This design was run with modified .lib files in place of the original ASAP7 PDK's. Gate delays, capacitances and power were changed (see the excerpt below), so these are not the results of the original ASAP7. The PDK's .lef, .gds and wire RC files are unchanged.

==> src/rtl/reflet_int_ctrl_pkg.sv <==
// Shared definitions for the reflet interrupt controller: parameter defaults,
// trigger-mode encoding and the fixed-priority helper.
package reflet_int_ctrl_pkg;

    localparam int unsigned DEF_WORDSIZE      = 16;
    localparam int unsigned DEF_INT_COUNT     = 8;
    localparam int unsigned DEF_NEST_DEPTH    = 4;
    localparam int unsigned DEF_VECTOR_BASE   = 16;
    localparam int unsigned DEF_VECTOR_STRIDE = 4;

    typedef enum logic {
        TRIG_EDGE  = 1'b0,
        TRIG_LEVEL = 1'b1
    } trig_mode_e;

    // Index of the lowest set bit (line 0 is highest priority); 0 when none set.
    function automatic logic [3:0] first_set(input logic [15:0] v);
        logic found;
        first_set = '0;
        found     = 1'b0;
        for (int unsigned i = 0; i < 16; i++) begin
            if (v[i] && !found) begin
                first_set = 4'(i);
                found     = 1'b1;
            end
        end
    endfunction

endpackage

==> src/rtl/reflet_int_stack.sv <==
// Return-PC LIFO for nested interrupts; entry 0 is always the top of stack,
// so push/pop shift the whole array and no pointer indexing is needed.
module reflet_int_stack
    import reflet_int_ctrl_pkg::*;
#(
    parameter int unsigned width    = DEF_WORDSIZE,
    parameter int unsigned id_width = 3,
    parameter int unsigned depth    = DEF_NEST_DEPTH
) (
    input  logic                           clk,
    input  logic                           reset,
    input  logic                           push,
    input  logic                           pop,
    input  logic [width-1:0]               push_pc,
    input  logic [id_width-1:0]            push_id,
    output logic [width-1:0]               top_pc,
    output logic [id_width-1:0]            top_id,
    output logic [$clog2(depth+1)-1:0]     count,
    output logic                           full,
    output logic                           empty
);

    localparam int unsigned CW = $clog2(depth + 1);

    typedef struct packed {
        logic [width-1:0]    pc;
        logic [id_width-1:0] id;
    } frame_t;

    frame_t st [depth];

    always_ff @(posedge clk or negedge reset) begin
        if (!reset) begin
            for (int unsigned i = 0; i < depth; i++) st[i] <= '0;
            count <= '0;
        end else if (push) begin
            st[0] <= '{pc: push_pc, id: push_id};
            for (int unsigned i = 1; i < depth; i++) st[i] <= st[i-1];
            count <= count + 1'b1;
        end else if (pop) begin
            for (int unsigned i = 0; i + 1 < depth; i++) st[i] <= st[i+1];
            st[depth-1] <= '0;
            count <= count - 1'b1;
        end
    end

    assign top_pc = st[0].pc;
    assign top_id = st[0].id;
    assign full   = (count == CW'(depth));
    assign empty  = (count == '0);

endmodule

==> src/rtl/reflet_int_ctrl.sv <==
// Interrupt controller for the reflet CPU: synchronised edge/level request lines,
// fixed priority, nested preemption with a return-PC stack.
module reflet_int_ctrl
    import reflet_int_ctrl_pkg::*;
#(
    parameter int unsigned wordsize      = DEF_WORDSIZE,
    parameter int unsigned int_count     = DEF_INT_COUNT,
    parameter int unsigned nest_depth    = DEF_NEST_DEPTH,
    parameter int unsigned vector_base   = DEF_VECTOR_BASE,
    parameter int unsigned vector_stride = DEF_VECTOR_STRIDE
) (
    input  logic                              clk,
    input  logic                              reset,
    input  logic                              enable,
    input  logic [int_count-1:0]              ext_int,
    input  logic [int_count-1:0]              int_mask,
    input  logic [int_count-1:0]              level_mode,
    input  logic                              cpu_update,
    input  logic [wordsize-1:0]               program_counter,
    input  logic                              retint,
    input  logic                              setint,
    input  logic [$clog2(int_count)-1:0]      setint_id,
    // 'int' is a reserved word in SystemVerilog, so the take-interrupt strobe is intr
    output logic                              intr,
    output logic [wordsize-1:0]               out_routine,
    output logic [wordsize-1:0]               return_pc,
    output logic [$clog2(nest_depth+1)-1:0]   depth,
    output logic                              err_underflow
);

    localparam int unsigned IDW = $clog2(int_count);

    logic [int_count-1:0] sync1, sync2, prev;
    logic [int_count-1:0] pending, pending_nx;
    logic [int_count-1:0] req, rise;
    logic [IDW-1:0]       cand, cur;
    logic [wordsize-1:0]  top_pc;
    logic                 full, empty, eligible, strobe, ret_ok, pop;

    // Synchroniser keeps running while disabled so re-enable sees no stale edges.
    always_ff @(posedge clk or negedge reset) begin
        if (!reset) begin
            sync1 <= '0;
            sync2 <= '0;
            prev  <= '0;
        end else begin
            sync1 <= ext_int;
            sync2 <= sync1;
            prev  <= sync2;
        end
    end

    assign rise     = sync2 & ~prev;
    assign req      = pending & int_mask;
    assign cand     = IDW'(first_set(16'(req)));
    assign strobe   = enable & cpu_update;
    assign ret_ok   = strobe & retint;
    assign eligible = (req != '0) && !full && (empty || (cand < cur));
    assign intr     = strobe & eligible & ~retint;
    assign pop      = ret_ok & ~empty;

    // A new edge or setint landing on the line being granted survives the clear.
    always_comb begin
        pending_nx = pending;
        for (int unsigned i = 0; i < int_count; i++) begin
            logic sw;
            sw = strobe && setint && (setint_id == IDW'(i));
            if (level_mode[i] == TRIG_LEVEL)
                pending_nx[i] = sync2[i] | sw;
            else
                pending_nx[i] = (pending[i] & ~(intr && (cand == IDW'(i)))) | rise[i] | sw;
        end
    end

    always_ff @(posedge clk or negedge reset) begin
        if (!reset) begin
            pending       <= '0;
            err_underflow <= 1'b0;
        end else if (enable) begin
            pending <= pending_nx;
            if (ret_ok && empty) err_underflow <= 1'b1;
        end
    end

    reflet_int_stack #(
        .width    (wordsize),
        .id_width (IDW),
        .depth    (nest_depth)
    ) u_stack (
        .clk     (clk),
        .reset   (reset),
        .push    (intr),
        .pop     (pop),
        .push_pc (program_counter),
        .push_id (cand),
        .top_pc  (top_pc),
        .top_id  (cur),
        .count   (depth),
        .full    (full),
        .empty   (empty)
    );

    assign out_routine = wordsize'(vector_base) + wordsize'(cand) * wordsize'(vector_stride);
    assign return_pc   = empty ? '0 : top_pc;

endmodule

==> config.mk <==
export PLATFORM = asap7
export DESIGN_NAME = reflet_int_ctrl
export DESIGN_NICKNAME = d
export VERILOG_FILES = /design/src/rtl/reflet_int_ctrl_pkg.sv /design/src/rtl/reflet_int_stack.sv /design/src/rtl/reflet_int_ctrl.sv
export SDC_FILE = /design/constraint.sdc
export NUM_CORES = 1
export LEC_CHECK = 0
export BC_NLDM_LIB_FILES = /design/modified/asap7sc7p5t_AO_RVT_FF_nldm_211120.lib /design/modified/asap7sc7p5t_INVBUF_RVT_FF_nldm_220122.lib /design/modified/asap7sc7p5t_OA_RVT_FF_nldm_211120.lib /design/modified/asap7sc7p5t_SIMPLE_RVT_FF_nldm_211120.lib /design/modified/asap7sc7p5t_SEQ_RVT_FF_nldm_220123.lib
export BUFFER_PORTS_ARGS = -buffer_cell BUFx3_ASAP7_75t_R
export CORE_MARGIN = 3
export CORE_UTILIZATION = 53
export CORNER = BC
export CTS_CLUSTER_SIZE = 16
export DETAILED_ROUTE_END_ITERATION = 8
export PLACE_DENSITY = 0.8
export SLEW_MARGIN = 10
export SYNTH_ARGS = -nofsm -noshare
export SYNTH_HDL_FRONTEND = slang
export SYNTH_SLANG_ARGS = --single-unit
export TNS_END_PERCENT = 50
==> constraint.sdc <==
# times in ps, capacitances in fF
create_clock -name clk -period 441 [get_ports clk]
set_clock_uncertainty 20 [all_clocks]
set_input_delay 88.2 -clock clk [delete_from_list [all_inputs] [get_ports clk]]
set_output_delay 88.2 -clock clk [all_outputs]
set_load 5 [all_outputs]
==> asap7_excerpts/config.mk <==
# Some lines of asap7/config.mk
# The design's config.mk overrides what is set with ?=.
export DONT_USE_CELLS          = *x1p*_ASAP7* *xp*_ASAP7*
export DONT_USE_CELLS          += SDF* ICG*
export PLACE_DENSITY ?= 0.60
export MIN_ROUTING_LAYER       ?= M2
export MIN_CLK_ROUTING_LAYER   ?= M4
export MAX_ROUTING_LAYER       ?= M7
==> asap7_excerpts/tech.lef <==
# Some lines of asap7/lef/asap7_tech_1x_201209.lef
LAYER M1
  TYPE ROUTING ;
  DIRECTION VERTICAL ;
  PITCH 0.036 ;
  WIDTH 0.018 ;
END M1
LAYER M2
  TYPE ROUTING ;
  DIRECTION HORIZONTAL ;
  WIDTH 0.018 ;
  PITCH 0.045 0.036 ;
END M2
LAYER M3
  TYPE ROUTING ;
  DIRECTION VERTICAL ;
  PITCH 0.036 ;
  WIDTH 0.018 ;
END M3
LAYER M4
  TYPE ROUTING ;
  DIRECTION HORIZONTAL ;
  PITCH 0.048 ;
  WIDTH 0.024 ;
END M4
LAYER M5
  TYPE ROUTING ;
  DIRECTION VERTICAL ;
  PITCH 0.048 ;
  WIDTH 0.024 ;
END M5
LAYER M6
  TYPE ROUTING ;
  DIRECTION HORIZONTAL ;
  PITCH 0.064 ;
  WIDTH 0.032 ;
END M6
LAYER M7
  TYPE ROUTING ;
  DIRECTION VERTICAL ;
  PITCH 0.064 ;
  WIDTH 0.032 ;
  TYPE ROUTING ;
  DIRECTION VERTICAL ;
END M7
# Some lines of asap7/lef/asap7sc7p5t_28_R_1x_220121a.lef
SITE asap7sc7p5t
  CLASS CORE ;
  SIZE 0.054 BY 0.270 ;
END asap7sc7p5t
==> asap7_excerpts/setRC.tcl <==
# Some lines of asap7/setRC.tcl
# kohm/um and fF/um, for estimates until the routed wires are extracted.
set_layer_rc -layer M2 -resistance 4.62311E-02 -capacitance 1.84542E-01
set_layer_rc -layer M3 -resistance 3.63251E-02 -capacitance 1.53955E-01
set_layer_rc -layer M4 -resistance 2.03083E-02 -capacitance 1.89434E-01
set_layer_rc -layer M5 -resistance 1.93005E-02 -capacitance 1.71593E-01
set_layer_rc -layer M6 -resistance 1.18619E-02 -capacitance 1.76146E-01
set_layer_rc -layer M7 -resistance 1.25311E-02 -capacitance 1.47030E-01
set_wire_rc -signal -resistance 3.23151E-02 -capacitance 1.73323E-01
set_wire_rc -clock -resistance 5.13971E-02 -capacitance 1.44549E-01
==> asap7_excerpts/modified/cells.lib <==
/* modified .lib (not the original values) */
/* Excerpt of the modified library that the flow read. It holds, for a selection of cell families,
   the type with the most instances after synthesis of run 1. Some cells of the worst setup path
   after synthesis of run 1 are included. Delay tables are given for some arcs of that path, cut to
   the rows and columns near its slews and loads. Where several tables fit an arc's edges, the
   slowest sets its delay; tables that set no delay on this path are left out. Further tables are
   examples, with their first few index points only. Units and nominal conditions, the same in each
   file, are given once. Everything else is left out. */
/* /design/modified/asap7sc7p5t_AO_RVT_FF_nldm_211120.lib (modified) */
library (asap7sc7p5t_AO_RVT_FF_nldm_211120) {
  delay_model : table_lookup;
  capacitive_load_unit (1,ff);
  leakage_power_unit : "1pW";
  time_unit : "1ps";
  voltage_unit : "1V";
  nom_voltage : 0.77;
  lu_table_template (delay_template_7x7_x1) {
    variable_1 : input_net_transition;
    variable_2 : total_output_net_capacitance;
  }
  power_lut_template (power_template_7x7_x1) {
    variable_1 : input_transition_time;
    variable_2 : total_output_net_capacitance;
  }
  cell (AO211x2_ASAP7_75t_R) {
    area : 0.23328;
    pin (Y) {
      direction : output;
      function : "(A1 * A2) + (B) + (C)";
      timing () {
        related_pin : "C";
        timing_sense : positive_unate;
        timing_type : combinational;
        when : "(A1 * !A2 * !B)";
        cell_fall (delay_template_7x7_x1) {
          index_1 ("5, 10, 20, 40");
          index_2 ("2.88, 5.76, 11.52");
          values ( \
            "27.9918, 34.2238, 45.1641", \
            "30.0872, 36.4203, 47.3608", \
            "34.1431, 40.3606, 51.3077", \
            "40.0697, 46.4405, 57.6643" \
          );
        }
      }
    }
    pin (A1) {
      direction : input;
      capacitance : 0.75927;
      rise_capacitance : 0.747436;
      fall_capacitance : 0.75927;
    }
    pin (A2) {
      direction : input;
      capacitance : 0.71948;
      rise_capacitance : 0.712647;
      fall_capacitance : 0.71948;
    }
    pin (B) {
      direction : input;
      capacitance : 0.686876;
      rise_capacitance : 0.675236;
      fall_capacitance : 0.686876;
    }
    pin (C) {
      direction : input;
      capacitance : 0.717489;
      rise_capacitance : 0.717489;
      fall_capacitance : 0.715963;
    }
  }
  cell (AO221x1_ASAP7_75t_R) {
    area : 0.1458;
    leakage_power () {
      value : 87.7265;
    }
    pin (Y) {
      direction : output;
      function : "(A1 * A2) + (B1 * B2) + (C)";
      internal_power () {
        related_pin : "C";
        when : "(!A1 * !A2 * !B1 * !B2)";
        rise_power (power_template_7x7_x1) {
          index_1 ("5, 10, 20");
          index_2 ("0.72, 1.44");
          values ( \
            "0.229165, 0.238345", \
            "0.222442, 0.231193", \
            "0.215442, 0.219349" \
          );
        }
      }
    }
    pin (A1) {
      direction : input;
      capacitance : 0.398542;
      rise_capacitance : 0.392829;
      fall_capacitance : 0.398542;
    }
    pin (A2) {
      direction : input;
      capacitance : 0.372561;
      rise_capacitance : 0.3704;
      fall_capacitance : 0.372561;
    }
    pin (B1) {
      direction : input;
      capacitance : 0.433531;
      rise_capacitance : 0.43352;
      fall_capacitance : 0.433531;
    }
    pin (B2) {
      direction : input;
      capacitance : 0.408565;
      rise_capacitance : 0.408565;
      fall_capacitance : 0.404708;
    }
    pin (C) {
      direction : input;
      capacitance : 0.406153;
      rise_capacitance : 0.400283;
      fall_capacitance : 0.406153;
    }
  }
  cell (AOI22x1_ASAP7_75t_R) {
    area : 0.1458;
    pin (Y) {
      direction : output;
      function : "(!A1 * !B1) + (!A1 * !B2) + (!A2 * !B1) + (!A2 * !B2)";
      timing () {
        related_pin : "B1";
        timing_sense : negative_unate;
        timing_type : combinational;
        when : "(!A1 * !A2 * B2)";
        cell_fall (delay_template_7x7_x1) {
          index_1 ("5, 10, 20");
          index_2 ("2.88, 5.76");
          values ( \
            "17.6096, 26.3546", \
            "19.1071, 27.8862", \
            "21.958, 30.9295" \
          );
        }
      }
    }
    pin (A1) {
      direction : input;
      capacitance : 0.911172;
      rise_capacitance : 0.911172;
      fall_capacitance : 0.898259;
    }
    pin (A2) {
      direction : input;
      capacitance : 1.01457;
      rise_capacitance : 1.01457;
      fall_capacitance : 1.01424;
    }
    pin (B1) {
      direction : input;
      capacitance : 0.838424;
      rise_capacitance : 0.83787;
      fall_capacitance : 0.838424;
    }
    pin (B2) {
      direction : input;
      capacitance : 0.948906;
      rise_capacitance : 0.937802;
      fall_capacitance : 0.948906;
    }
  }
}
/* /design/modified/asap7sc7p5t_INVBUF_RVT_FF_nldm_220122.lib (modified) */
library (asap7sc7p5t_INVBUF_RVT_FF_nldm_211120) {
  lu_table_template (delay_template_7x7_x1) {
    variable_1 : input_net_transition;
    variable_2 : total_output_net_capacitance;
  }
  power_lut_template (power_template_7x7_x1) {
    variable_1 : input_transition_time;
    variable_2 : total_output_net_capacitance;
  }
  cell (BUFx2_ASAP7_75t_R) {
    area : 0.0729;
    leakage_power () {
      value : 89.588;
    }
    pin (Y) {
      direction : output;
      function : "A";
      internal_power () {
        related_pin : "A";
        rise_power (power_template_7x7_x1) {
          index_1 ("5, 10, 20");
          index_2 ("1.44, 2.88, 5.76");
          values ( \
            "0.331201, 0.346316, 0.362358", \
            "0.321288, 0.334449, 0.34972", \
            "0.31287, 0.322065, 0.330246" \
          );
        }
      }
    }
    pin (A) {
      direction : input;
      capacitance : 0.605894;
      rise_capacitance : 0.605894;
      fall_capacitance : 0.605541;
    }
  }
  cell (BUFx3_ASAP7_75t_R) {
    area : 0.08748;
    pin (Y) {
      direction : output;
      function : "A";
      timing () {
        related_pin : "A";
        timing_sense : positive_unate;
        timing_type : combinational;
        cell_rise (delay_template_7x7_x1) {
          index_1 ("10, 20, 40");
          index_2 ("2.88, 5.76, 11.52");
          values ( \
            "25.8608, 30.9127, 40.2001", \
            "30.6163, 35.6902, 44.9024", \
            "36.9749, 42.1059, 51.4796" \
          );
        }
      }
    }
    pin (A) {
      direction : input;
      capacitance : 0.728189;
      rise_capacitance : 0.728034;
      fall_capacitance : 0.728189;
    }
  }
  cell (BUFx4f_ASAP7_75t_R) {
    area : 0.11664;
    pin (Y) {
      direction : output;
      function : "A";
      timing () {
        related_pin : "A";
        timing_sense : positive_unate;
        timing_type : combinational;
        cell_rise (delay_template_7x7_x1) {
          index_1 ("20, 40");
          index_2 ("5.76, 11.52, 23.04, 46.08");
          values ( \
            "32.9263, 40.0949, 53.724, 80.7034", \
            "39.2261, 46.5538, 60.232, 87.0361" \
          );
        }
      }
    }
    pin (A) {
      direction : input;
      capacitance : 1.14445;
      rise_capacitance : 1.14445;
      fall_capacitance : 1.14386;
    }
  }
  cell (INVx1_ASAP7_75t_R) {
    area : 0.04374;
    leakage_power () {
      value : 29.0284;
    }
    pin (Y) {
      direction : output;
      function : "!A";
      timing () {
        related_pin : "A";
        timing_sense : negative_unate;
        timing_type : combinational;
        cell_rise (delay_template_7x7_x1) {
          index_1 ("5, 10, 20");
          index_2 ("0.72, 1.44");
          values ( \
            "6.33211, 8.73981", \
            "8.13408, 10.7901", \
            "10.6842, 14.2122" \
          );
        }
      }
    }
    pin (A) {
      direction : input;
      capacitance : 0.60167;
      rise_capacitance : 0.601637;
      fall_capacitance : 0.60167;
    }
  }
}
/* /design/modified/asap7sc7p5t_OA_RVT_FF_nldm_211120.lib (modified) */
library (asap7sc7p5t_OA_RVT_FF_nldm_211120) {
  lu_table_template (delay_template_7x7_x1) {
    variable_1 : input_net_transition;
    variable_2 : total_output_net_capacitance;
  }
  cell (OA211x2_ASAP7_75t_R) {
    area : 0.11664;
    leakage_power () {
      value : 84.5999;
    }
    pin (Y) {
      direction : output;
      function : "(A1 * B * C) + (A2 * B * C)";
      timing () {
        related_pin : "B";
        timing_sense : positive_unate;
        timing_type : combinational;
        when : "(A1 * A2 * C)";
        cell_fall (delay_template_7x7_x1) {
          index_1 ("40, 80");
          index_2 ("1.44, 2.88");
          values ( \
            "63.6843, 68.5534", \
            "83.2481, 88.493" \
          );
        }
      }
    }
    pin (A1) {
      direction : input;
      capacitance : 0.395051;
      rise_capacitance : 0.391746;
      fall_capacitance : 0.395051;
    }
    pin (A2) {
      direction : input;
      capacitance : 0.416406;
      rise_capacitance : 0.416149;
      fall_capacitance : 0.416406;
    }
    pin (B) {
      direction : input;
      capacitance : 0.319022;
      rise_capacitance : 0.319022;
      fall_capacitance : 0.314112;
    }
    pin (C) {
      direction : input;
      capacitance : 0.326501;
      rise_capacitance : 0.326501;
      fall_capacitance : 0.320574;
    }
  }
}
/* /design/modified/asap7sc7p5t_SIMPLE_RVT_FF_nldm_211120.lib (modified) */
library (asap7sc7p5t_SIMPLE_RVT_FF_nldm_250407) {
  lu_table_template (delay_template_7x7) {
    variable_1 : input_net_transition;
    variable_2 : total_output_net_capacitance;
  }
  cell (AND3x1_ASAP7_75t_R) {
    area : 0.08748;
    cell_leakage_power : 49.6514;
    leakage_power () {
      value : 49.6514;
    }
    pin (Y) {
      direction : output;
      function : "(A * B * C)";
      timing () {
        related_pin : "A";
        timing_sense : positive_unate;
        timing_type : combinational;
        cell_rise (delay_template_7x7) {
          index_1 ("5, 10, 20");
          index_2 ("0.72, 1.44, 2.88");
          values ( \
            "24.2119, 28.147, 34.8664", \
            "26.1422, 30.0553, 36.7643", \
            "29.9684, 33.9021, 40.6321" \
          );
        }
      }
    }
    pin (A) {
      direction : input;
      capacitance : 0.54879;
      rise_capacitance : 0.548034;
      fall_capacitance : 0.54879;
    }
    pin (B) {
      direction : input;
      capacitance : 0.514455;
      rise_capacitance : 0.514455;
      fall_capacitance : 0.505072;
    }
    pin (C) {
      direction : input;
      capacitance : 0.54215;
      rise_capacitance : 0.54215;
      fall_capacitance : 0.532122;
    }
  }
  cell (NAND2x1_ASAP7_75t_R) {
    area : 0.08748;
    cell_leakage_power : 48.195;
    leakage_power () {
      value : 48.195;
    }
    pin (Y) {
      direction : output;
      function : "(!A) + (!B)";
    }
    pin (A) {
      direction : input;
      capacitance : 0.852394;
      rise_capacitance : 0.852394;
      fall_capacitance : 0.825795;
    }
    pin (B) {
      direction : input;
      capacitance : 0.853634;
      rise_capacitance : 0.852363;
      fall_capacitance : 0.853634;
    }
  }
  cell (NAND2x2_ASAP7_75t_R) {
    area : 0.1458;
    pin (Y) {
      direction : output;
      function : "(!A) + (!B)";
      timing () {
        related_pin : "A";
        timing_sense : negative_unate;
        timing_type : combinational;
        cell_rise (delay_template_7x7) {
          index_1 ("20, 40, 80");
          index_2 ("2.88, 5.76");
          values ( \
            "19.1979, 24.5846", \
            "25.5479, 32.5722", \
            "34.7802, 44.0144" \
          );
        }
      }
    }
    pin (A) {
      direction : input;
      capacitance : 1.65828;
      rise_capacitance : 1.65828;
      fall_capacitance : 1.60859;
    }
    pin (B) {
      direction : input;
      capacitance : 1.75519;
      rise_capacitance : 1.75218;
      fall_capacitance : 1.75519;
    }
  }
  cell (NOR2x1_ASAP7_75t_R) {
    area : 0.08748;
    cell_leakage_power : 58.2586;
    leakage_power () {
      value : 58.2586;
    }
    pin (Y) {
      direction : output;
      function : "(!A * !B)";
      timing () {
        related_pin : "A";
        timing_sense : negative_unate;
        timing_type : combinational;
        cell_rise (delay_template_7x7) {
          index_1 ("5, 10, 20");
          index_2 ("0.72, 1.44, 2.88");
          values ( \
            "7.68816, 9.82867, 14.0152", \
            "9.06912, 11.278, 15.4855", \
            "10.8482, 13.4818, 18.157" \
          );
        }
      }
    }
    pin (A) {
      direction : input;
      capacitance : 0.795291;
      rise_capacitance : 0.768508;
      fall_capacitance : 0.795291;
    }
    pin (B) {
      direction : input;
      capacitance : 0.806059;
      rise_capacitance : 0.806059;
      fall_capacitance : 0.804628;
    }
  }
  cell (OR3x1_ASAP7_75t_R) {
    area : 0.08748;
    cell_leakage_power : 56.7892;
    leakage_power () {
      value : 56.7892;
    }
    pin (Y) {
      direction : output;
      function : "(A) + (B) + (C)";
      timing () {
        related_pin : "A";
        timing_sense : positive_unate;
        timing_type : combinational;
        cell_rise (delay_template_7x7) {
          index_1 ("5, 10, 20");
          index_2 ("0.72, 1.44, 2.88");
          values ( \
            "13.1809, 15.9273, 21.0749", \
            "15.0377, 17.7875, 22.945", \
            "17.574, 20.3634, 25.5915" \
          );
        }
      }
    }
    pin (A) {
      direction : input;
      capacitance : 0.666769;
      rise_capacitance : 0.666769;
      fall_capacitance : 0.665516;
    }
    pin (B) {
      direction : input;
      capacitance : 0.625451;
      rise_capacitance : 0.613489;
      fall_capacitance : 0.625451;
    }
    pin (C) {
      direction : input;
      capacitance : 0.659193;
      rise_capacitance : 0.645826;
      fall_capacitance : 0.659193;
    }
  }
  cell (TIEHIx1_ASAP7_75t_R) {
    area : 0.04374;
    cell_leakage_power : 0.605392;
    leakage_power () {
      value : 0.605392;
    }
    pin (H) {
      direction : output;
      function : "1";
    }
  }
  cell (XNOR2x2_ASAP7_75t_R) {
    area : 0.16038;
    cell_leakage_power : 98.7936;
    leakage_power () {
      value : 98.7936;
    }
    pin (Y) {
      direction : output;
      function : "(A * B) + (!A * !B)";
      timing () {
        related_pin : "A";
        timing_sense : non_unate;
        timing_type : combinational;
        cell_rise (delay_template_7x7) {
          index_1 ("5, 10");
          index_2 ("1.44, 2.88");
          values ( \
            "34.8353, 38.6445", \
            "36.7764, 40.5947" \
          );
        }
      }
    }
    pin (A) {
      direction : input;
      capacitance : 0.919904;
      rise_capacitance : 0.914455;
      fall_capacitance : 0.919904;
    }
    pin (B) {
      direction : input;
      capacitance : 0.862189;
      rise_capacitance : 0.862189;
      fall_capacitance : 0.780484;
    }
  }
}
/* /design/modified/asap7sc7p5t_SEQ_RVT_FF_nldm_220123.lib (modified) */
library (asap7sc7p5t_SEQ_RVT_FF_nldm_220123) {
  lu_table_template (delay_template_7x7) {
    variable_1 : input_net_transition;
    variable_2 : total_output_net_capacitance;
  }
  power_lut_template (passive_power_template_7x1) {
    variable_1 : input_transition_time;
  }
  cell (DFFASRHQNx1_ASAP7_75t_R) {
    area : 0.37908;
    leakage_power () {
      value : 143.003;
    }
    pin (QN) {
      direction : output;
      function : "IQN";
      timing () {
        related_pin : "CLK";
        timing_sense : non_unate;
        timing_type : rising_edge;
        cell_rise (delay_template_7x7) {
          index_1 ("5, 10");
          index_2 ("0.72, 1.44, 2.88");
          values ( \
            "55.4158, 60.7137, 69.4581", \
            "57.6885, 63.0015, 71.7501" \
          );
        }
      }
    }
    pin (CLK) {
      direction : input;
      capacitance : 0.377364;
      rise_capacitance : 0.377364;
      fall_capacitance : 0.377219;
      internal_power () {
        when : "(!D * !RESETN * !SETN * !QN)";
        rise_power (passive_power_template_7x1) {
          index_1 ("5, 10, 20");
          values ( \
            "0.35457, 0.34944, 0.34447" \
          );
        }
      }
    }
    pin (D) {
      direction : input;
      capacitance : 0.467572;
      rise_capacitance : 0.467572;
      fall_capacitance : 0.465383;
    }
    pin (RESETN) {
      direction : input;
      capacitance : 0.602182;
      rise_capacitance : 0.602182;
      fall_capacitance : 0.600227;
    }
    pin (SETN) {
      direction : input;
      capacitance : 0.873345;
      rise_capacitance : 0.871582;
      fall_capacitance : 0.873345;
    }
    ff (IQN,IQNN) {
      clear : "!SETN";
      clocked_on : "CLK";
      next_state : "!D";
      preset : "!RESETN";
    }
  }
}
The following results are with the modified .lib, not the original.
# The excerpt's cells in the synthesized netlist of run 1
synth_cell_usage:
  columns: ["cell", "count", "total_area_um2"]
  rows:
  - ["DFFASRHQNx1", 112, 42.457]
  - ["INVx1", 75, 3.280]
  - ["BUFx2", 65, 4.738]
  - ["NAND2x1", 47, 4.112]
  - ["NOR2x1", 39, 3.412]
  - ["AND3x1", 36, 3.149]
  - ["AO221x1", 34, 4.957]
  - ["OA211x2", 24, 2.799]
  - ["BUFx3", 16, 1.400]
  - ["OR3x1", 11, 0.962]
  - ["AOI22x1", 4, 0.583]
  - ["AO211x2", 2, 0.467]
  - ["BUFx4f", 2, 0.233]
  - ["XNOR2x2", 1, 0.160]
  - ["NAND2x2", 1, 0.146]
  - ["TIEHIx1", 1, 0.044]
  - ["types not in the excerpt (20)", 133, 14.172]
  - ["total", 603, 87.072]

# Cell delays on the worst setup path before layout of run 1
# No wires, ideal clock.
synth_path_start:
  path_kind: "input port to output port"
  port_arrival_ps: 88.2
synth_path_arcs:
  columns: ["cell", "pins", "edges", "input_transition_ps", "load_cap_fF", "arc_delay_ps"]
  rows:
  - ["AOI22x1", "B1->Y", "rise->fall", 0.0, 4.65, 21.5]
  - ["OA211x2", "B->Y", "fall->fall", 43.8, 1.40, 65.4]
  - ["BUFx6f", "A->Y", "fall->fall", 19.5, 8.36, 33.5]
  - ["AO32x1", "B1->Y", "fall->fall", 18.9, 1.52, 41.0]
  - ["AO211x2", "C->Y", "fall->fall", 19.3, 5.90, 40.3]
  - ["NAND2x2", "A->Y", "fall->rise", 28.7, 3.27, 22.8]
  - ["BUFx3", "A->Y", "rise->rise", 25.8, 5.39, 36.9]
  - ["BUFx4f", "A->Y", "rise->rise", 25.1, 12.45, 42.8]
synth_capture:
  arrival_time_ps: 392.5
  required_ps: 332.8
  slack_ps: -59.7

The following results are with the modified .lib, not the original.
==> results of run 1 <==
state kept, by name, indices dropped and copies added, names as in the netlist:
signal and flops:
u_stack.count 3, u_stack.top_id 3, u_stack.st 57, u_stack.top_pc 16, pending 8, prev 8
sync2 8, err_underflow 1, sync1 8
routing by layer:
layer	GRT usage	up-vias
M3	0.128	536
M6	0	0
M5	0.0231	0
M7	0	-
M2	0.131	3515
M1	-	2316
M4	0.0318	70
final timing paths:
check / start / to / slack (ps) / cells past startpoint
setup / recovery: pending[1] / intr / -71 / 7
hold reg to reg: sync1[4] / sync2[4] / 21 / 1
setup reg to reg: pending[4] / u_stack.top_pc[5] / -43 / 11
hold / removal: enable / pending[3] / 3 / 3
min in group asynchronous: reset / pending[5] / 7 / 2
max in group asynchronous: reset / u_stack.top_id[0] / 253 / 3
metrics by stage:
stage                util  power [mW]
floorplan               -        1.49
global placement    0.619        1.54
detailed placement  0.619        1.56
CTS                 0.656        1.79
global route        0.665        1.86
finish              0.665        1.81
worst reg2reg max path, stage delays in order, from the launching register on:
cell and delay (ps):
DFFASRHQNx1 78, INVx2 17, AO22x2 38, BUFx6f 27, OAI21x1 24, AO32x1 37, AO211x2 36, BUFx3 29
BUFx6f 31, AND3x2 50, BUFx6f 37, AO221x1 42
cell type report:
cell class,count,share of cell area
Tap cell,92,0.0255
Tie cell,124,0.0515
Sequential cell,112,0.403
Clock inverter,5,0.00401
Multi-Input combinational cell,326,0.328
Clock buffer,10,0.0109
Timing Repair Buffer,163,0.144
Inverter,77,0.0330
logic make-up (layout without fill, tap and decap cells):
logic type / after synthesis / count (layout)
simple gates: 170 / 170
buf+inv: 163 / 255
other cells: 2 / 124
compound gates: 155 / 155
flops: 112 / 112
xor+xnor: 1 / 1
layout by cell type (no fill, tap or decap), drive strengths merged, types with 3 or more instances in the layout:
| cell type | n |
|---|---|
| TIELO | 12 |
| NAND2 | 48 |
| AO32 | 5 |
| AO21 | 34 |
| DFFASRHQN | 112 |
| TIEHI | 112 |
| AND3 | 37 |
| AND4 | 21 |
| AO221 | 34 |
| NOR2 | 39 |
| AOI21 | 26 |
| OR3 | 11 |
| BUF | 173 |
| OR2 | 7 |
| OA21 | 10 |
| AND2 | 3 |
| OAI21 | 8 |
| OA211 | 24 |
| INV | 82 |
| AOI22 | 4 |
power by group through the flow:
| stage | Combinational (mW) | Clock, mW | Sequential [mW] |
|---|---|---|---|
| after floorplan | 0.794 | 0 | 0.691 |
| after global placement | 0.838 | 0 | 0.705 |
| after detailed placement | 0.851 | 0 | 0.707 |
| after CTS | 0.879 | 0.216 | 0.695 |
| after global routing | 0.928 | 0.227 | 0.705 |
| final | 0.895 | 0.215 | 0.697 |
repair_timing:
item                                    4_1_cts  5_1_grt
endpoints found under the setup margin       35       90
endpoints found under the hold margin        45        0
setup buffers                                11        7
resized for setup                            17       16
hold buffers                                 38        0
pin swaps                                    10       28
gates cloned                                  1        2
==> Implementation_results.wiki, run 1 <==
{| class="wikitable"
! Metric !! Value
|-
| Result of the run || complete, but fails checks
|-
| Post-synthesis sequential element count || 112
|-
| Post-layout net count || about 860
|-
| Number of global-route vias before repair || around 6100
|-
| Post-synthesis instance area || ~87 µm²
|-
| Minimum clock period || 512 ps
|-
| Static leakage power || 45.7 nW
|-
| Worst Setup Path Type || register to output port
|-
| Post-synthesis cell count || roughly 600
|-
| Setup slack after placement || -15.6 ps
|-
| Leading post-synthesis cells by instance count || DFFASRHQNx1, INVx1, BUFx2, NAND2x1, NOR2x1
|-
| Required time worst endpoint || 333 ps
|-
| Synthesized area divided by synthesized cell count || about 0.14 µm²
|-
| Relative contribution of sequential cells to total power || 0.386
|-
| Detailed-placement wirelength estimate || between 1 and 1.5 mm
|-
| Critical-path maximum fanout || 5
|-
| Post-detailed-route via-to-cell ratio || about 7.1
|-
| M3 wirelength from detailed routing || around 960 µm
|-
| CTS max path bufs || 2
|-
| Fraction of registers with async set or reset after synthesis || 1.00
|-
| Multi-input logic area || around 35 µm²
|-
| Cell taking the most area after synthesis || DFFASRHQNx1
|-
| CTS tree || built
|-
| Setup_tns || -2081 ps
|-
| Type of the most critical hold path || input pin to register
|-
| Prevailing post-synth register cell || DFFASRHQNx1
|-
| Core region area || 158 µm²
|-
| Arrival time of the worst setup path || about 400 ps
|-
| Switching Fraction || 0.298
|-
| Net Switching || 0.537 mW
|-
| Clk network pwr share || 0.119
|-
| Number of placed cells counting well taps || 837
|-
| Library cells used by synthesis || 36
|-
| I/O pin total || 86
|-
| Share of the synthesized netlist area taken by xor and xnor gates || 0.00184
|-
| Count of warnings emitted by yosys || 1
|-
| Initial standard-cell utilization of the core || 0.550
|-
| Worst setup slack after layout || -71.3 ps
|-
| Logic pwr share || 0.495
|-
| Peak supply drop || 0.00490 V
|-
| Number of core rows || 46
|-
| Slew at the pin with the worst max-slew slack || 197 ps
|-
| Top area cells in the synthesized netlist || DFFASRHQNx1, AO221x1, BUFx2
|-
| Die Y || approximately 19 µm
|-
| Clock root buffer master || BUFx4
|-
| Total number of vias || 6437
|-
| Final cell count without fillers || 909
|-
| Final RePlAce weighted congestion || roughly 0.54
|-
| Total Die Area || about 350 µm²
|-
| Area growth from synthesis to layout || 20.9%
|-
| Number of levels the H-tree was split into || 3
|-
| Instance area after placement || between 90 and 100 µm²
|-
| Worst setup SP type || register
|-
| First-pass GRT wire length || between 3 and 4 mm
|-
| Setup repair after global routing missed its margin || true
|-
| Count of port buffers added during placement || 73
|-
| Slew Limit Fails || 0
|-
| Simple-Gate Fraction of Synth Area || 0.177
|-
| Number of sinks handled by clock tree synthesis || roughly 110
|-
| Critical path's slowest cell || DFFASRHQNx1
|-
| M2 Routed Length || about 630 µm
|-
| Adder-cell share of the synthesized area || 0
|-
| Finish-stage setup viols || 81
|-
| Post-synthesis compound-gate area fraction || 0.216
|-
| Hold violation count in the final report || 0
|-
| Chip width || roughly 19 µm
|-
| Routed wire length || 1.97 mm
|-
| Post-route fraction of the period consumed by the critical path || 1.16
|-
| Remaining design rule violation count || 0
|-
| Cells along the critical path || INVx2 -> AOI22x1 -> OA211x2 -> AO32x1 -> AO211x2 -> NAND2x2 -> BUFx6f
|-
| Highest metal layer used by the detailed router || M5
|-
| Worst Hold Slack || ~3 ps
|-
| Violations in the final reports || setup timing
|-
| Global-route total usage across every layer || 0.0643
|-
| Source-to-sink clock delay at the later pin of the worst-skew pair || just over 90 ps
|-
| Largest incremental delay on the critical path || between 70 and 80 ps
|-
| FF/Latch Area || roughly 42 µm²
|-
| Maximum Capacitance Violations || 0
|-
| Cell family with most CP delay || compound AO/OA/AOI/OAI gates
|-
| Endpoint kind of the worst setup timing path || output port
|-
| Filler Cells Inserted || 810
|-
| Dominant cell by count in the synthesized netlist || DFFASRHQNx1
|-
| Share of layout cells above drive strength 1 || 0.294
|-
| Number of CTS-inserted buffers || 9
|-
| Total power density per cell area || about 17000 mW/mm²
|-
| Sequential cell area fraction in the yosys report || 0.488
|-
| Worst path bufs/invs || 2
|-
| Clock transition at the register clock pins on the worst setup and hold paths after CTS || roughly 37 ps
|-
| Int Pwr || between 1 and 1.5 mW
|-
| Pin count of the biggest net entering global routing || 55
|-
| Slew headroom || 0.383
|-
| Final instance area || 105 µm²
|-
| Number of iterations in the first detailed-routing pass || 4
|-
| Global route overflow || 0
|-
| Diode count || 0
|-
| Yosys top cell area share || 0.488
|-
| Antenna violation net count after detailed routing || 0
|-
| Per-cell routed wire length || between 2 and 2.5 µm
|-
| F_max || around 2 GHz
|-
| Dominant combinational cell family by area after synthesis || compound AO/OA/AOI/OAI gates
|-
| Initial DRC Count || between 200 and 250
|-
| Routed length on M4 || 287 µm
|}
Note: power is estimated with default switching activity, not from simulation.
==> run 2: changes to the inputs <==
- CORE_UTILIZATION: 53 -> 54
- CTS_BUF_LIST: not set -> BUFx4_ASAP7_75t_R BUFx8_ASAP7_75t_R
- PLACE_DENSITY: 0.8 -> 0.82
The following results are with the modified .lib, not the original.
==> Implementation_results.wiki, run 2 (synthesized netlist as in run 1, its figures left out) <==
{| class="wikitable"
! Metric !! Value
|-
| Total Power Consumption || 1.78 mW (-1.2%)
|-
| Number of sinks handled by clock tree synthesis || 112 (unchanged)
|-
| Largest Register || u_stack.st
|-
| Clock root buffer master || BUFx4
|-
| Post-route fraction of the period consumed by the critical path || 1.14 (-0.0233)
|-
| Remaining design rule violation count || 0 (unchanged)
|-
| Slew at the pin with the worst max-slew slack || 157 ps (-40.6 ps)
|-
| Maximum Capacitance Violations || 0 (unchanged)
|-
| Worst path bufs/invs || 3 (+1)
|-
| Worst Hold Slack || 12.5 ps (+9.54 ps)
|-
| Number of global-route vias before repair || 5875 (-3.5%)
|-
| Area growth from synthesis to layout || 20.2%
|-
| Core region area || 157 µm² (-0.85%)
|-
| Per-cell routed wire length || 2.15 µm (-1.1%)
|-
| Share of layout cells above drive strength 1 || 0.290 (-0.00347)
|-
| F_max || 1.99 GHz (+2.0%)
|-
| Count of cells along the worst register-to-register path || 9 (-2)
|-
| Routed wire length || 1.94 mm (-1.6%)
|-
| Critical-path maximum fanout || 4 (-1)
|-
| Post-detailed-route via-to-cell ratio || 7.12 (+0.52%)
|-
| CTS max path bufs || 2 (unchanged)
|-
| Chip width || 18.7 µm (-0.63%)
|-
| Initial standard-cell utilization of the core || 0.555 (+0.00470)
|-
| Slew Limit Fails || 0 (unchanged)
|-
| Stages on worst setup path || 8 (+1)
|-
| Type of the most critical hold path || input pin to register
|-
| Pin count of the biggest net entering global routing || 51 (-7.3%)
|-
| First-pass GRT wire length || 3.01 mm (-0.99%)
|-
| CTS tree || built
|-
| Cells along the critical path || INVx2 -> AOI22x1 -> BUFx3 -> OAI21x1 -> AO32x1 -> AO211x2 -> NAND2x2 -> BUFx6f
|-
| Highest-count cells in the layout ignoring fill and taps || DFFASRHQNx1, TIEHIx1, BUFx3
|-
| Count of port buffers added during placement || 73 (unchanged)
|-
| Endpoint kind of the worst setup timing path || output port
|-
| Violations in the final reports || setup timing
|-
| Slew headroom || 0.510 (+0.127)
|-
| Result of the run || complete, but fails checks
|-
| Peak supply drop || 0.00453 V (-7.4%)
|-
| Largest incremental delay on the critical path || 75 ps (-2 ps)
|-
| Number of levels the H-tree was split into || 3 (unchanged)
|-
| Cell family with most CP delay || compound AO/OA/AOI/OAI gates
|-
| Arrival time of the worst setup path || 394 ps (-10 ps)
|-
| Total Die Area || 350 µm² (-1.3%)
|-
| Minimum clock period || 502 ps (-10.3 ps)
|-
| Filler Cells Inserted || 770 (-4.9%)
|-
| Initial DRC Count || 398 (+65%)
|-
| Detailed-placement wirelength estimate || 1.35 mm (-2.7%)
|-
| Worst setup slack after layout || -61.0 ps (+10.3 ps)
|-
| Die Y || 18.7 µm (-0.63%)
|-
| Final RePlAce weighted congestion || 0.551 (+1.3%)
|-
| Diode count || 0 (unchanged)
|-
| Number of iterations in the first detailed-routing pass || 4 (unchanged)
|-
| Post-layout net count || 857 (-0.58%)
|-
| Number of CTS-inserted buffers || 9 (unchanged)
|-
| Antenna violation net count after detailed routing || 0 (unchanged)
|-
| Global-route total usage across every layer || 0.0655 (+0.00119)
|-
| Worst Setup Path Type || register to output port
|-
| Hold Crit Depth || 3 (unchanged)
|-
| Clock transition at the register clock pins on the worst setup and hold paths after CTS || 36 ps (about the same)
|-
| Critical path's slowest cell || DFFASRHQNx1
|-
| Source-to-sink clock delay at the later pin of the worst-skew pair || 91 ps (-2 ps)
|-
| Static leakage power || 44.6 nW (-2.5%)
|-
| Number of flip-flops under the largest register name || 57 (unchanged)
|-
| Total power density per cell area || 17000 mW/mm² (-0.60%)
|-
| Worst setup SP type || register
|-
| Number of core rows || 46 (unchanged)
|-
| Setup repair after global routing missed its margin || true
|-
| I/O pin total || 86 (unchanged)
|-
| Hold violation count in the final report || 0 (unchanged)
|-
| Total number of vias || 6442 (+0.078%)
|-
| Finish-stage setup viols || 77 (-4.9%)
|-
| Global route overflow || 0 (unchanged)
|-
| Required time worst endpoint || 333 ps (about the same)
|}
## run 2: changes by cell type in the layout (fill, tap and decap cells not counted), moves of 2 or more
| cell | before | now |
|---|---|---|
| BUFx3 | 103 | 99 |
| BUFx4f | 3 | 0 |
| INVx4 | 3 | 1 |
| BUFx4 | 9 | 12 |
## run 2: timing repair
action	4_1_cts	5_1_grt
setup buffers	10	8
hold endpoints to repair	77	1
pin swaps	7	27
hold buffers	38	1
resized for setup	23	9
gates cloned	0	2
setup endpoints to repair	25	82
## run 2: final cells by class
type | instances | area (µm²) | share of cell area
inverter | 77 | 3.50 | 0.0334
tie | 124 | 5.42 | 0.0518
multi-input combinational | 326 | 34.5 | 0.329
clock buffer | 11 | 1.12 | 0.0107
sequential | 112 | 42.5 | 0.406
timing repair buffer | 158 | 14.6 | 0.140
tap | 92 | 2.68 | 0.0256
clock inverter | 5 | 0.423 | 0.00404
## run 2: worst min-delay path: stages
cell and delay, ps:
BUFx3 17, NOR2x1 7, OA222x2 34
## run 2: layer usage
layer,part of all wire,GRT usage,up-vias,routed length (µm)
M1,-,-,2307,-
M2,0.32,0.139,3568,622
M3,0.49,0.128,495,949
M4,0.13,0.0273,72,262
M5,0.056,0.0262,0,108
M6,0,0,0,0
M7,0,0,-,0
## run 2: worst paths after layout
kind                          startpoint                  to  slack (ps)
hold reg to reg                 sync1[5]            sync2[5]          20
max in group asynchronous          reset             prev[2]         267
hold / removal             level_mode[7]          pending[7]          13
setup reg to reg              pending[4]  u_stack.top_pc[14]         -46
setup / recovery              pending[2]                intr         -61
min in group asynchronous          reset          pending[0]          16
## run 2: power breakdown
| group | leakage (nW) | internal (mW) | total [mW] | switching, mW |
|---|---|---|---|---|
| clock | 1.14 | 0.0988 | 0.205 | 0.106 |
| sequential | 9.85 | 0.594 | 0.697 | 0.103 |
| combinational | 33.6 | 0.560 | 0.882 | 0.323 |
| total | 44.6 | 1.25 | 1.78 | 0.532 |
## run 2: metrics by stage
stage | cells | worst slack [ps] | setup TNS (ps) | util | cell area, µm²
after global placement | 831 | -19.6 | -257 | 0.622 | 97.6
after CTS | 895 | -65.1 | -608 | 0.660 | 104
after global routing | 905 | -76.1 | -2719 | 0.667 | 105
after detailed placement | 831 | -25.4 | -479 | 0.622 | 97.6
after floorplan | 725 | -46.6 | -624 | - | 92.6
final | 905 | -61.0 | -2043 | 0.667 | 105
==> run 3: changes to the inputs <==
- ABC_AREA: not set -> 1
- CORE_UTILIZATION: 54 -> 53
- CTS_BUF_LIST: BUFx4_ASAP7_75t_R BUFx8_ASAP7_75t_R -> BUFx16f_ASAP7_75t_R
- PLACE_DENSITY: 0.82 -> 0.8
The following results are with the modified .lib, not the original.
==> Implementation_results.wiki, run 3 <==
{| class="wikitable"
! Metric !! Value
|-
| Result of the run || complete, no violations
|-
| Number of CTS-inserted buffers || 9 (unchanged)
|-
| Type of the most critical hold path || input pin to register
|-
| Diode count || 0 (unchanged)
|-
| Logic pwr share || 0.447 (-0.048)
|-
| Post-synthesis sequential element count || 112 (unchanged)
|-
| Minimum clock period || 431 ps (-70.8 ps)
|-
| Static leakage power || 52.0 nW (+17%)
|-
| Setup_tns || 0 ps (+2043 ps)
|-
| Largest incremental delay on the critical path || 74 ps (-2 ps)
|-
| Cell taking the most area after synthesis || DFFASRHQNx1
|-
| I/O pin total || 86 (unchanged)
|-
| Final RePlAce weighted congestion || 0.546 (-0.96%)
|-
| Count of port buffers added during placement || 73 (unchanged)
|-
| Endpoint kind of the worst setup timing path || output port
|-
| Global route overflow || 0 (unchanged)
|-
| Total power density per cell area || 16800 mW/mm² (-1.3%)
|-
| Slew at the pin with the worst max-slew slack || 174 ps (+17.0 ps)
|-
| Library cells used by synthesis || 32 (-11%)
|-
| Total number of vias || 5750 (-11%)
|-
| Arrival time of the worst setup path || 323 ps (-71 ps)
|-
| CTS tree || built
|-
| Core region area || 171 µm² (+9.3%)
|-
| Number of placed cells counting well taps || 932 (+12%)
|-
| Post-layout net count || 915 (+6.8%)
|-
| Critical Path Most Common Cell || NOR2x2
|-
| Clock root buffer master || BUFx16f
|-
| Top area cells in the synthesized netlist || DFFASRHQNx1, AOI22x1, NOR2x1
|-
| Initial DRC Count || 120 (-70%)
|-
| Worst setup SP type || register
|-
| First-pass GRT wire length || 2.73 mm (-9.2%)
|-
| Clk network pwr share || 0.227 (+0.112)
|-
| Number of flip-flops under the largest register name || 57 (unchanged)
|-
| Slew headroom || 0.457 (-0.0532)
|-
| Chip width || 19.3 µm (+3.0%)
|-
| Largest Register || u_stack.st
|-
| Post-layout util || 0.643 (-0.0237)
|-
| Slew Limit Fails || 0 (unchanged)
|-
| Post-route fraction of the period consumed by the critical path || 0.978 (-0.160)
|-
| Antenna violation net count after detailed routing || 0 (unchanged)
|-
| Int Pwr || 1.28 mW (+2.0%)
|-
| Setup repair after global routing missed its margin || true
|-
| Post-detailed-route via-to-cell ratio || 5.95 (-16%)
|-
| Relative contribution of sequential cells to total power || 0.326 (-0.065)
|-
| Finish-stage setup viols || 0 (-100%)
|-
| Count of warnings emitted by yosys || 1 (unchanged)
|-
| Post-synthesis cell count || 664 (+10%)
|-
| Net Switching || 0.578 mW (+8.6%)
|-
| Post-synthesis instance area || 93.2 µm² (+7.0%)
|-
| Number of sinks handled by clock tree synthesis || 112 (unchanged)
|-
| Number of levels the H-tree was split into || 3 (unchanged)
|-
| Pin count of the biggest net entering global routing || 49 (-3.9%)
|-
| Peak supply drop || 0.00552 V (+22%)
|-
| F_max || 2.32 GHz (+16%)
|-
| Number of core rows || 48 (+4.3%)
|-
| Hold violation count in the final report || 0 (unchanged)
|-
| Area growth from synthesis to layout || 18.3%
|-
| Total Power Consumption || 1.86 mW (+4.0%)
|-
| Synthesized area divided by synthesized cell count || 0.140 µm² (-2.8%)
|-
| Share of layout cells above drive strength 1 || 0.270 (-0.0205)
|-
| CTS max path bufs || 2 (unchanged)
|-
| Maximum Capacitance Violations || 0 (unchanged)
|-
| Switching Fraction || 0.311 (+0.0132)
|-
| Routed wire length || 1.68 mm (-13%)
|-
| Global-route total usage across every layer || 0.0570 (-0.00851)
|-
| Detailed-placement wirelength estimate || 1.27 mm (-5.6%)
|-
| Highest-count cells in the layout ignoring fill and taps || INVx1, DFFASRHQNx1, TIEHIx1
|-
| M2 Routed Length || 595 µm (-4.3%)
|-
| Die Y || 19.3 µm (+3.0%)
|-
| Source-to-sink clock delay at the later pin of the worst-skew pair || 72 ps (-19 ps)
|-
| Dominant cell by count in the synthesized netlist || INVx1
|-
| Yosys top cell area share || 0.455 (-0.0321)
|-
| M3 wirelength from detailed routing || 778 µm (-18%)
|-
| Worst Setup Path Type || register to output port
|-
| Prevailing post-synth register cell || DFFASRHQNx1
|-
| Cells along the critical path || NOR2x2 -> NOR2x2 -> NAND2x2 -> INVx3 -> AND2x4 -> OAI21x1 -> NOR2x2 -> NOR2x2 -> BUFx6f
|-
| Number of iterations in the first detailed-routing pass || 4 (unchanged)
|-
| Routed length on M4 || 152 µm (-42%)
|-
| Remaining design rule violation count || 0 (unchanged)
|-
| Critical path's slowest cell || DFFASRHQNx1
|-
| Fraction of registers with async set or reset after synthesis || 1.00 (unchanged)
|-
| Final cell count without fillers || 967 (+6.9%)
|-
| Sequential cell area fraction in the yosys report || 0.455 (-0.0321)
|-
| Total Die Area || 371 µm² (+6.1%)
|-
| Leading post-synthesis cells by instance count || INVx1, DFFASRHQNx1, NOR2x1, NAND2x1, AOI22x1
|-
| Worst Hold Slack || 11.2 ps (-1.32 ps)
|-
| Required time worst endpoint || 333 ps (about the same)
|-
| Per-cell routed wire length || 1.74 µm (-19%)
|-
| Number of global-route vias before repair || 5594 (-4.8%)
|-
| Most common cell after layout, fill and taps aside || INVx1
|-
| Initial standard-cell utilization of the core || 0.544 (-0.0112)
|-
| Clock transition at the register clock pins on the worst setup and hold paths after CTS || 18 ps (-18 ps)
|-
| Critical-path maximum fanout || 4 (unchanged)
|}
[run 3: cells by family after synthesis]
| group | count (synthesis) | share of synthesized area |
|---|---|---|
| AND/OR/NAND/NOR | 228 | 0.250 |
| XOR/XNOR | 1 | 0.00172 |
| AO/OA/AOI/OAI | 127 | 0.164 |
| other | 2 | 0.000939 |
| buffers and inverters | 194 | 0.128 |
| flip-flops | 112 | 0.455 |
[run 3: worst paths after layout]
check | startpoint | endpoint | slack [ps] | cells past startpoint
setup / recovery | pending[2] | intr | 10 | 9
hold reg to reg | sync1[6] | sync2[6] | 24 | 1
hold / removal | program_counter[3] | u_stack.top_pc[3] | 11 | 3
min in group asynchronous | reset | u_stack.st[36] | 19 | 1
setup reg to reg | pending[0] | u_stack.top_pc[6] | 21 | 14
max in group asynchronous | reset | u_stack.st[4] | 273 | 2
[run 3: per-stage QoR]
| stage | worst slack, ps | cell area [µm²] |
|---|---|---|
| 3_3_place_gp | 18.8 | 105 |
| 3_5_place_dp | 14.3 | 105 |
| 5_1_grt | -6.90 | 110 |
| 4_1_cts | 1.37 | 109 |
| 2_1_floorplan | 19.3 | 98.5 |
| 6_report | 9.78 | 110 |
[run 3: power groups by stage]
stage	combinational [mW]	clock (mW)	sequential, mW
after floorplan	0.695	0	0.606
after global placement	0.810	0	0.615
after detailed placement	0.814	0	0.616
after CTS	0.825	0.425	0.606
after global routing	0.871	0.437	0.612
final	0.830	0.421	0.605
[run 3: area by class of cell]
cell class	instances	area (µm²)
fill	932	61.2
multi-input combinational	356	39.0
tap	96	2.80
sequential	112	42.5
clock buffer	9	2.89
inverter	156	7.20
timing repair buffer	107	9.77
clock inverter	7	0.787
tie	124	5.42
[run 3: critical path: cells and delay by family, from the launching register on]
family / cells / cell delay (ps)
DFF: 1 / 74
and+or+nand+nor: 6 / 114
AOI/OAI and AO/OA: 1 / 20
buffers and inverters: 2 / 40
[run 3: timing repair]
action                                  in CTS  in global routing
hold buffers                                 8                  0
endpoints found under the setup margin       1                  3
setup buffers                                4                  7
pin swaps                                    0                  9
resized for setup                            2                  4
hold endpoints to repair                     8                  0
[run 3: layer usage]
metal,share of wire,global-route usage
M2,0.35,0.121
M7,0,0
M4,0.090,0.0196
M6,0,0
M5,0.092,0.0347
M3,0.46,0.105
